## src/rtl/key_pkg.sv

```systemverilog
// Shared encodings for the KEY press classifier and the downstream LED shifter.
package key_pkg;

    typedef enum logic [1:0] {
        MODE_HOLD  = 2'b00,
        MODE_LEFT  = 2'b01,
        MODE_RIGHT = 2'b10
    } mode_e;

    typedef enum logic {
        ST_IDLE = 1'b0,
        ST_HELD = 1'b1
    } state_e;

    localparam logic [3:0] SECONDS_MAX = 4'd15;

    // Debounced key level plus its one-cycle edge pulses.
    typedef struct packed {
        logic stable;
        logic rise;
        logic fall;
    } key_evt_t;

    function automatic mode_e classify_press(input logic [3:0] secs,
                                             input logic [3:0] left_min,
                                             input logic [3:0] right_min);
        if (secs < left_min)
            return MODE_HOLD;
        else if (secs < right_min)
            return MODE_LEFT;
        return MODE_RIGHT;
    endfunction

endpackage

```

## src/rtl/key_debounce.sv

```systemverilog
// Two-flop synchroniser and counting debouncer for one active-low pushbutton.
module key_debounce
    import key_pkg::*;
#(
    parameter int DEB_CYCLES = 1000000
) (
    input  logic CLOCK_50Mhz,
    input  logic RESET,
    input  logic key_n,
    output logic stable,
    output logic rise,
    output logic fall
);

    localparam int CW = (DEB_CYCLES > 1) ? $clog2(DEB_CYCLES) : 1;
    localparam logic [CW-1:0] CNT_LAST = CW'(DEB_CYCLES - 1);

    logic [1:0]    sync_q;
    logic          raw_p;
    logic          level_q;
    logic          stable_d;
    logic [CW-1:0] cnt_q;

    assign raw_p = ~sync_q[1];

    always_ff @(posedge CLOCK_50Mhz) begin
        if (RESET) begin
            sync_q   <= 2'b11;
            cnt_q    <= '0;
            level_q  <= 1'b0;
            stable   <= 1'b0;
            stable_d <= 1'b0;
        end else begin
            sync_q   <= {sync_q[0], key_n};
            stable   <= level_q;
            stable_d <= stable;
            // Only an uninterrupted run of DEB_CYCLES disagreeing samples moves the level.
            if (raw_p == level_q) begin
                cnt_q <= '0;
            end else if (cnt_q == CNT_LAST) begin
                level_q <= raw_p;
                cnt_q   <= '0;
            end else begin
                cnt_q <= cnt_q + CW'(1);
            end
        end
    end

    assign rise = stable & ~stable_d;
    assign fall = ~stable & stable_d;

endmodule

```

## src/rtl/key_press_classifier.sv

```systemverilog
// Times each debounced KEY press in whole seconds and classifies it on release.
module key_press_classifier
    import key_pkg::*;
#(
    parameter int TICK_DIV    = 50000000,
    parameter int DEB_CYCLES  = 1000000,
    parameter int LEFT_MIN_S  = 2,
    parameter int RIGHT_MIN_S = 4
) (
    input  logic       CLOCK_50Mhz,
    input  logic       RESET,
    input  logic       KEY_N,
    output logic       PRESSED,
    output logic [3:0] SECONDS,
    output logic [1:0] MODE,
    output logic       MODE_VALID
);

    localparam int TW = (TICK_DIV > 1) ? $clog2(TICK_DIV) : 1;
    localparam logic [TW-1:0] TICK_LAST = TW'(TICK_DIV - 1);
    localparam logic [3:0]    LEFT_TH   = 4'(LEFT_MIN_S);
    localparam logic [3:0]    RIGHT_TH  = 4'(RIGHT_MIN_S);

    key_evt_t      evt;
    state_e        state_q, state_d;
    logic [TW-1:0] tick_q, tick_d;
    logic [3:0]    sec_q, sec_d;
    mode_e         mode_q, mode_d;
    logic          valid_q, valid_d;

    key_debounce #(
        .DEB_CYCLES (DEB_CYCLES)
    ) u_debounce (
        .CLOCK_50Mhz (CLOCK_50Mhz),
        .RESET       (RESET),
        .key_n       (KEY_N),
        .stable      (evt.stable),
        .rise        (evt.rise),
        .fall        (evt.fall)
    );

    always_ff @(posedge CLOCK_50Mhz) begin
        if (RESET) begin
            state_q <= ST_IDLE;
            tick_q  <= '0;
            sec_q   <= '0;
            mode_q  <= MODE_HOLD;
            valid_q <= 1'b0;
        end else begin
            state_q <= state_d;
            tick_q  <= tick_d;
            sec_q   <= sec_d;
            mode_q  <= mode_d;
            valid_q <= valid_d;
        end
    end

    always_comb begin
        state_d = state_q;
        tick_d  = tick_q;
        sec_d   = sec_q;
        mode_d  = mode_q;
        valid_d = 1'b0;
        case (state_q)
            ST_IDLE: begin
                if (evt.rise) begin
                    state_d = ST_HELD;
                    tick_d  = '0;
                    sec_d   = '0;
                end
            end
            ST_HELD: begin
                // Release wins over a coincident tick, so that tick is never counted.
                if (evt.fall) begin
                    state_d = ST_IDLE;
                    mode_d  = classify_press(sec_q, LEFT_TH, RIGHT_TH);
                    valid_d = 1'b1;
                end else if (tick_q == TICK_LAST) begin
                    tick_d = '0;
                    if (sec_q != SECONDS_MAX)
                        sec_d = sec_q + 4'd1;
                end else begin
                    tick_d = tick_q + TW'(1);
                end
            end
            default: state_d = ST_IDLE;
        endcase
    end

    assign PRESSED    = evt.stable;
    assign SECONDS    = sec_q;
    assign MODE       = mode_q;
    assign MODE_VALID = valid_q;

endmodule

```

## config.mk

```make
export PLATFORM = asap7
export DESIGN_NAME = key_press_classifier
export DESIGN_NICKNAME = d
export VERILOG_FILES = /design/src/rtl/key_pkg.sv /design/src/rtl/key_debounce.sv /design/src/rtl/key_press_classifier.sv
export SDC_FILE = /design/constraint.sdc
export NUM_CORES = 1
export LEC_CHECK = 0
export BUFFER_PORTS_ARGS = -buffer_cell BUFx2_ASAP7_75t_R
export CORE_AREA = 1 1 10.1 10.3
export CORNER = WC
export DETAILED_ROUTE_END_ITERATION = 7
export DIE_AREA = 0 0 11.1 11.3
export PLACE_DENSITY_LB_ADDON = 0.08
export SYNTH_ARGS = -nofsm -noshare
export SYNTH_HDL_FRONTEND = slang
export SYNTH_SLANG_ARGS = --single-unit
```

## constraint.sdc

```tcl
# times in ps, capacitances in fF
create_clock -name CLOCK_50Mhz -period 1270 [get_ports CLOCK_50Mhz]
set_input_delay 127 -clock CLOCK_50Mhz [delete_from_list [all_inputs] [get_ports CLOCK_50Mhz]]
set_output_delay 127 -clock CLOCK_50Mhz [all_outputs]
set_load 0.5 [all_outputs]
```

After elaboration in Yosys (flattened, before gate mapping)
Cells that the tools add are included.
{"block": "word_totals", "ff_bits": 59}
{"block": "op_classes", "n_mux": 20, "add_sub_neg": 3, "n_bitwise": 7, "n_eq_ne": 8, "n_lt_le_gt_ge": 2, "n_reduce_logical": 6}
{"cell": "$mux 26", "n": 3}
{"cell": "$pmux 26 s2", "n": 1}
{"cell": "$add 26x1->26 const B", "n": 1}
{"cell": "$eq 26x26->1 const B", "n": 1}
{"cell": "$add 20x1->20 const B", "n": 1}
{"cell": "$eq 20x20->1 const B", "n": 1}
{"cell": "$mux 4", "n": 4}
{"cell": "$pmux 4 s2", "n": 1}
{"cell": "$mux 1", "n": 7}
{"cell": "$mux 2", "n": 3}
{"cell": "$ne 2x1->1 const B", "n": 3}
{"cell": "$reduce_and 2->1", "n": 3}
{"cell": "$not 1->1", "n": 5}
{"cell": "$add 4x1->4 const B", "n": 1}
{"cell": "$lt 4x2->1 const B", "n": 1}
{"cell": "$lt 4x3->1 const B", "n": 1}
{"cell": "$ne 4x4->1 const B", "n": 1}
{"cell": "$reduce_and 4->1", "n": 1}
{"cell": "$reduce_or 3->1", "n": 1}
{"cell": "$and 1x1->1", "n": 2}
{"cell": "$ne 2x2->1 const B", "n": 1}
{"cell": "$pmux 1 s2", "n": 1}
{"cell": "$reduce_or 2->1", "n": 1}
{"cell": "$eq 1x1->1", "n": 1}

Longest topological paths before layout
Gate-level depths: netlist (run 1).
{"block": "depth", "word_depth": 6, "ltp_mapped": 8, "mapped_depth_nobuf": 5}

Hierarchy
Synthesis (run 1) repeated with hierarchy kept, for this count alone.
{"block": "unflattened", "hier_cells": 300, "hier_area_um2": 40.591}
{"mod": "key_press_classifier", "seq_area_each_um2": 9.914, "area_per_inst_um2": 25.398, "cells_per_inst": 190, "n_inst": 1}
{"mod": "key_debounce", "seq_area_each_um2": 7.290, "area_per_inst_um2": 15.192, "cells_per_inst": 110, "n_inst": 1}

Least setup slack after synthesis (run 1)
No wires, ideal clock.
{"block": "synth_path", "path_type": "flip-flop to flip-flop", "startpoint": "reg tick_q[0]", "endpoint": "reg tick_q[19]", "n_path_buf": 3, "required_ps": 1242.7, "path_stages_with_launch": 9, "arrival_ps": 475.3, "setup_slack_ps": 767.4, "setup_ps": 27.3, "path_cell_list": "DFFHQNx1 -> OR5x1 -> BUFx6f -> OR5x1 -> BUFx6f -> OR5x1 -> AOI21x1 -> AO32x1 -> BUFx3"}
{"block": "synth_via", "elab_chain_len": 4, "elab_cells_between_ends": 5, "classes_between": "add/sub (1); eq/ne (1); mux (3)"}
{"item": "from (decl)", "line": "key_press_classifier.sv:26", "text": "logic [TW-1:0] tick_q, tick_d;"}
{"item": "from (signal assigned)", "line": "key_press_classifier.sv:51", "text": "tick_q <= tick_d;"}
{"item": "$add 26x1->26 / $eq 26x26->1 (equally long branches)", "line": "key_press_classifier.sv:83, key_press_classifier.sv:78"}
{"item": "$mux 26 (*)", "line": "key_press_classifier.sv:78", "text": "end else if (tick_q == TICK_LAST) begin"}
{"item": "$mux 26 (*)", "line": "key_press_classifier.sv:74", "text": "if (evt.fall) begin"}
{"item": "$pmux 26 s2 (*)", "line": "key_press_classifier.sv:64", "text": "case (state_q)"}
Mark *: on every way between the ends. The rest lies on a longest branch, timed or not. The select of a mux whose other input is x is not followed.
A chain may end at the register's enable or synchronous reset.

Final worst setup path (run 1)
{"block": "layout_path", "startpoint": "reg tick_q[0]", "endpoint": "reg tick_q[20]"}
The elaborated chain is that of the path after synthesis.

==> metrics.txt, run 1 <==
chip height=11.3 um; Sum Neg Setup Slack=0 ps; DR vias=between 3000 and 4000; synthesized instance count=344; Pre-Repair DR Iteration Count=2; Final Cycle Share=0.421; Max FO, Critical Path=11; post-synthesis async set-or-reset flop share=0; share of cells above drive strength 1=0.228; CP delay by family, top=simple AND/OR/NAND/NOR gates; Layout Nets=about 350; clock-pin slew on the worst setup and hold paths=between 40 and 50 ps; mapped cell area=43.9 um^2; RSZ-0062 raised after global routing=no; IO Pins=11; Skew-Pair Late Insertion Delay=between 90 and 100 ps; layout filler cell count=about 430; Total GRT Usage=0.0754; Clock Path Buffers=2; vias in the first global route=between 2000 and 3000; DR vias/cell=just over 7; final hold vios=0; register area share after synthesis=0.392; final slew viol count=0; Primary FF master, synth=DFFHQNx1; synthesis-to-layout area growth=7.93%; Pwr Total=0.0000883 W; PD cells=about 1900 mW/mm^2; final setup vio count=0; register area=17.2 um^2; Critical Path RT=roughly 1300 ps; share of the core filled with cells=0.569; status=completed; worst path arrival time=about 600 ps; DRT Wirelength=~740 um; Ant. Diodes=0; Bufs and invs on worst path=0; std cell rows=34; Crit-path slowest cell=OR5x1; reg2reg start=tick_q[0]; placed insts=a little over 400; Mapped Avg Cell Area=~0.13 um^2; 1st-iter DRT viols=84; Detail Placement HPWL=521 um; Leakage=599 nW; fin cells=~420; multi-input combinational cell area=23.8 um^2; PortBufs=10; nature of the critical path endpoint=flop; die width=between 10 and 15 um; Tmin final=roughly 530 ps; CP dominant cell by count=OR5x1; CORE AREA=between 80 and 90 um^2; Worst VDD drop=0.813 mV; critical path startpoint=tick_q[0]; flops & latches, synth=between 50 and 60; hold_sp=KEY_N; largest net degree at the start of global routing=24; Initial Util=0.527; Mapped Nets=between 300 and 400; Clock Sinks=59; CTS H-tree lvls=3; routability congestion estimate=roughly 0.56; global-route wire length before repair=1210 um; Max stage delay on crit path=between 100 and 150 ps; post-cts sizing count=0; Distinct cells, synth=28; crit-path cells=OR5x1, OR5x1, OR4x1, XOR2x2, AND2x2; Post-CTS Setup Bufs=0; kind of critical path=flop to flop; Routed WL per cell=approximately 1.8 um; Remaining DRCs=0; max-capacitance violation count=0; CTS Buf Count=9; GRT overflow=0; Post-CTS Hold Fix Bufs=0; Die Area=between 100 and 150 um^2; Tightest Hold Check Type=input pin to flop; Slew Limit Headroom=0.404; Synth warnings=1; Antenna Nets Post-Route=0; clk_skew=around 8.7 ps; Root Driver=BUFx2; crit start category=flop; Slew @ Worst Pin=~190 ps; achievable frequency=1870 MHz; CTS tree=done
[report_power, final]
| group | switching (W) | internal (W) | leakage, nW | total, W |
|---|---|---|---|---|
| sequential | 0.0000000712 | 0.0000430 | 149 | 0.0000432 |
| combinational | 0.000000858 | 0.000000376 | 406 | 0.00000164 |
| clock | 0.0000169 | 0.0000265 | 44.2 | 0.0000434 |
[layer usage]
metal  track usage  wire (um)  vias up  part of all wire
M1               -          -     1215                 -
M2           0.179        329     1687              0.45
M3           0.139        351      116              0.48
M4          0.0278         40       19             0.054
M5          0.0239         16        0             0.022
M6               0          0        0                 0
M7               0          0        -                 0
[worst paths after layout]
check / endpoint / slack [ps] / cells past startpoint
min reg2reg: u_debounce.sync_q[1] / 66 / 1
max: tick_q[20] / 736 / 5
min: u_debounce.sync_q[0] / 63 / 2
max reg2reg: tick_q[20] / 736 / 5
[state kept, by name (all words and copies together) (netlist names), 2 cells and up]
register	cells
u_debounce.cnt_q	20
MODE	2
tick_q	26
u_debounce.sync_q	2
SECONDS	4
[cell usage in the layout (no fill, tap or decap), types with 14 or more instances in the layout]
cell      count
AND3x1       32
BUFx2        21
DFFHQNx1     59
INVx1        30
NAND2x1      30
NOR2x1       14
OR2x2        16
OR3x1        28
OR4x1        16
OR5x1        16
[synth_stat cells, types with 5 or more instances]
master,count,area [um^2]
DFFHQNx1,59,17.2
AND3x1,32,2.80
INVx1,30,1.31
NAND2x1,30,2.62
OR3x1,28,2.45
OR2x2,16,1.40
OR4x1,16,1.63
OR5x1,16,1.87
BUFx2,15,1.09
NOR2x1,14,1.22
AOI21x1,12,1.40
AND2x2,11,0.962
OA21x2,10,1.02
OAI21x1,10,1.17
AO21x1,8,0.700
AND4x1,5,0.510
OA211x2,5,0.583
XOR2x2,5,0.802
[final cells by class]
type	instances	share of cell area
flip-flops and latches	59	0.363
repair buffers	11	0.0169
inverters	30	0.0277
clock buffers	14	0.0455
well taps	68	0.0418
clock inverters	2	0.00400
multi-input cells	235	0.501
[cells by family (layout without fill, tap and decap cells)]
| group | after synthesis | after routing | synth area share |
|---|---|---|---|
| flip-flops | 59 | 59 | 0.392 |
| XOR/XNOR | 8 | 8 | 0.0295 |
| AND/OR/NAND/NOR | 170 | 170 | 0.359 |
| adder cells (fa/ha/maj) | 2 | 2 | 0.00597 |
| AO/OA/AOI/OAI | 55 | 55 | 0.146 |
| buffers and inverters | 50 | 57 | 0.0674 |
[through the flow]
step	cell area [um^2]	hold WS, ps	setup slack [ps]
after floorplan	43.9	67.4	767
after global placement	45.1	71.2	708
after detailed placement	45.1	72.7	702
after CTS	47.4	59.4	736
after global routing	47.4	51.4	720
final	47.4	62.7	736
No activity file was read; power rests on OpenSTA's default activity.
==> run 2: changes to the inputs <==
clock period = 480 ps   (was 1270 ps; I/O delays follow)
==> metrics.txt, run 2 (synthesized netlist as in run 1, its figures left out) <==
Tightest Hold Check Type=input pin to flop; clk_skew=between 9 and 10 ps; global-route wire length before repair=around 1300 um; final hold vios=0; CP delay by family, top=simple AND/OR/NAND/NOR gates; Total GRT Usage=0.0788; nature of the critical path endpoint=flop; GRT overflow=0; final setup vio count=0; Bufs and invs on worst path=0; Root Driver=BUFx2; Layout Nets=about 380; clock-pin slew on the worst setup and hold paths=52 ps; Max stage delay on crit path=93 ps; Tmin final=about 470 ps; Pre-Repair DR Iteration Count=4; Detail Placement HPWL=between 500 and 600 um; post-cts sizing count=0; CTS H-tree lvls=3; synthesis-to-layout area growth=13.2%; Max FO, Critical Path=4; Ant. Diodes=0; commonest cells after routing, fill and taps aside=DFFHQNx1 (59), BUFx2 (55), AND3x1 (32), INVx1 (30), NAND2x1 (30); placed insts=436; kind of critical path=flop to flop; final slew viol count=0; max-capacitance violation count=0; status=completed; Antenna Nets Post-Route=0; Largest Register=tick_q; DR vias/cell=6.77; Clock Sinks=slightly below 60; routability congestion estimate=around 0.53; Skew-Pair Late Insertion Delay=approximately 95 ps; CORE AREA=between 80 and 90 um^2; DRT Wirelength=756 um; 1st-iter DRT viols=93; Initial Util=0.527; achievable frequency=roughly 2100 MHz; Sum Neg Setup Slack=0 ps; share of the core filled with cells=0.597; crit-path cells=OR5x1, OR5x1, OR5x1, XOR2x2, AND2x2; finished layout cell area=a little under 50 um^2; IO Pins=11; RSZ-0062 raised after global routing=no; CTS tree=done; Critical Path RT=about 550 ps; CP dominant cell by count=OR5x1; vias in the first global route=between 2000 and 3000; crit start category=flop; Remaining DRCs=0; Die Area=~130 um^2; largest net degree at the start of global routing=23; commonest non-fill, non-tap cell in the layout=DFFHQNx1; std cell rows=34; fin cells=~450; max reg flops=26; DR vias=3073; PortBufs=10; Slew @ Worst Pin=approximately 180 ps; Final Cycle Share=0.972; Routed WL per cell=roughly 1.7 um; Slew Limit Headroom=0.425; share of cells above drive strength 1=0.298; Worst VDD drop=between 1.5 and 2 mV; chip height=~11 um; Cell Area, Placed=47.5 um^2; CTS Buf Count=9; Crit-path slowest cell=DFFHQNx1; PD cells=around 4500 mW/mm^2; Reg2Reg Setup Slack=between 10 and 15 ps; Leakage=around 650 nW; worst path arrival time=between 500 and 600 ps; Clock Path Buffers=2; die width=11.1 um
-- run 2: final cells by class --
cell class	instances	area (um^2)
clock buffers	13	1.85
clock inverters	3	0.248
fillers	450	33.6
inverters	30	1.31
multi-input cells	235	23.8
flip-flops and latches	59	17.2
well taps	68	1.98
repair buffers	46	3.35
-- run 2: where the power goes --
part	internal (W)	total, W	switching, W
registers	0.000114	0.000114	0.000000126
logic	0.00000132	0.00000429	0.00000251
clock network	0.0000596	0.000105	0.0000449
-- run 2: worst min-delay path, cell delays in order --
cell and delay, ps:
BUFx2 24, INVx1 42, NAND2x1 22
-- run 2: path summary, 6_finish.rpt --
kind,start,endpoint,cells after the start
worst min register to register,u_debounce.sync_q[0],u_debounce.sync_q[1],1
worst max-delay path,u_debounce.cnt_q[4],u_debounce.cnt_q[17],5
worst max register to register,u_debounce.cnt_q[4],u_debounce.cnt_q[17],5
worst min-delay path,RESET,u_debounce.sync_q[1],3
-- run 2: layer usage --
layer	global-route usage	wire, um	share of wire
M7	0	0	0
M3	0.153	362	0.48
M5	0.0300	19	0.025
M2	0.183	332	0.44
M4	0.0187	41	0.054
M6	0	0	0
-- run 2: stage by stage --
| step | hold WS, ps | total power [W] | setup slack (ps) |
|---|---|---|---|
| 2_1_floorplan | 64.4 | 0.000122 | -14.5 |
| 6_report | 14.6 | 0.000223 | 13.4 |
| 5_1_grt | 8.19 | 0.000228 | 5.69 |
| 3_5_place_dp | 70.4 | 0.000123 | 19.4 |
| 4_1_cts | 3.82 | 0.000224 | 14.7 |
| 3_3_place_gp | 69.7 | 0.000123 | 27.2 |
-- run 2: what timing repair did --
action                                 in CTS  in global routing
setup endpoints to repair                   0                  0
hold buffers                                1                  1
endpoints found under the hold margin       1                  1
setup buffers                               0                  0
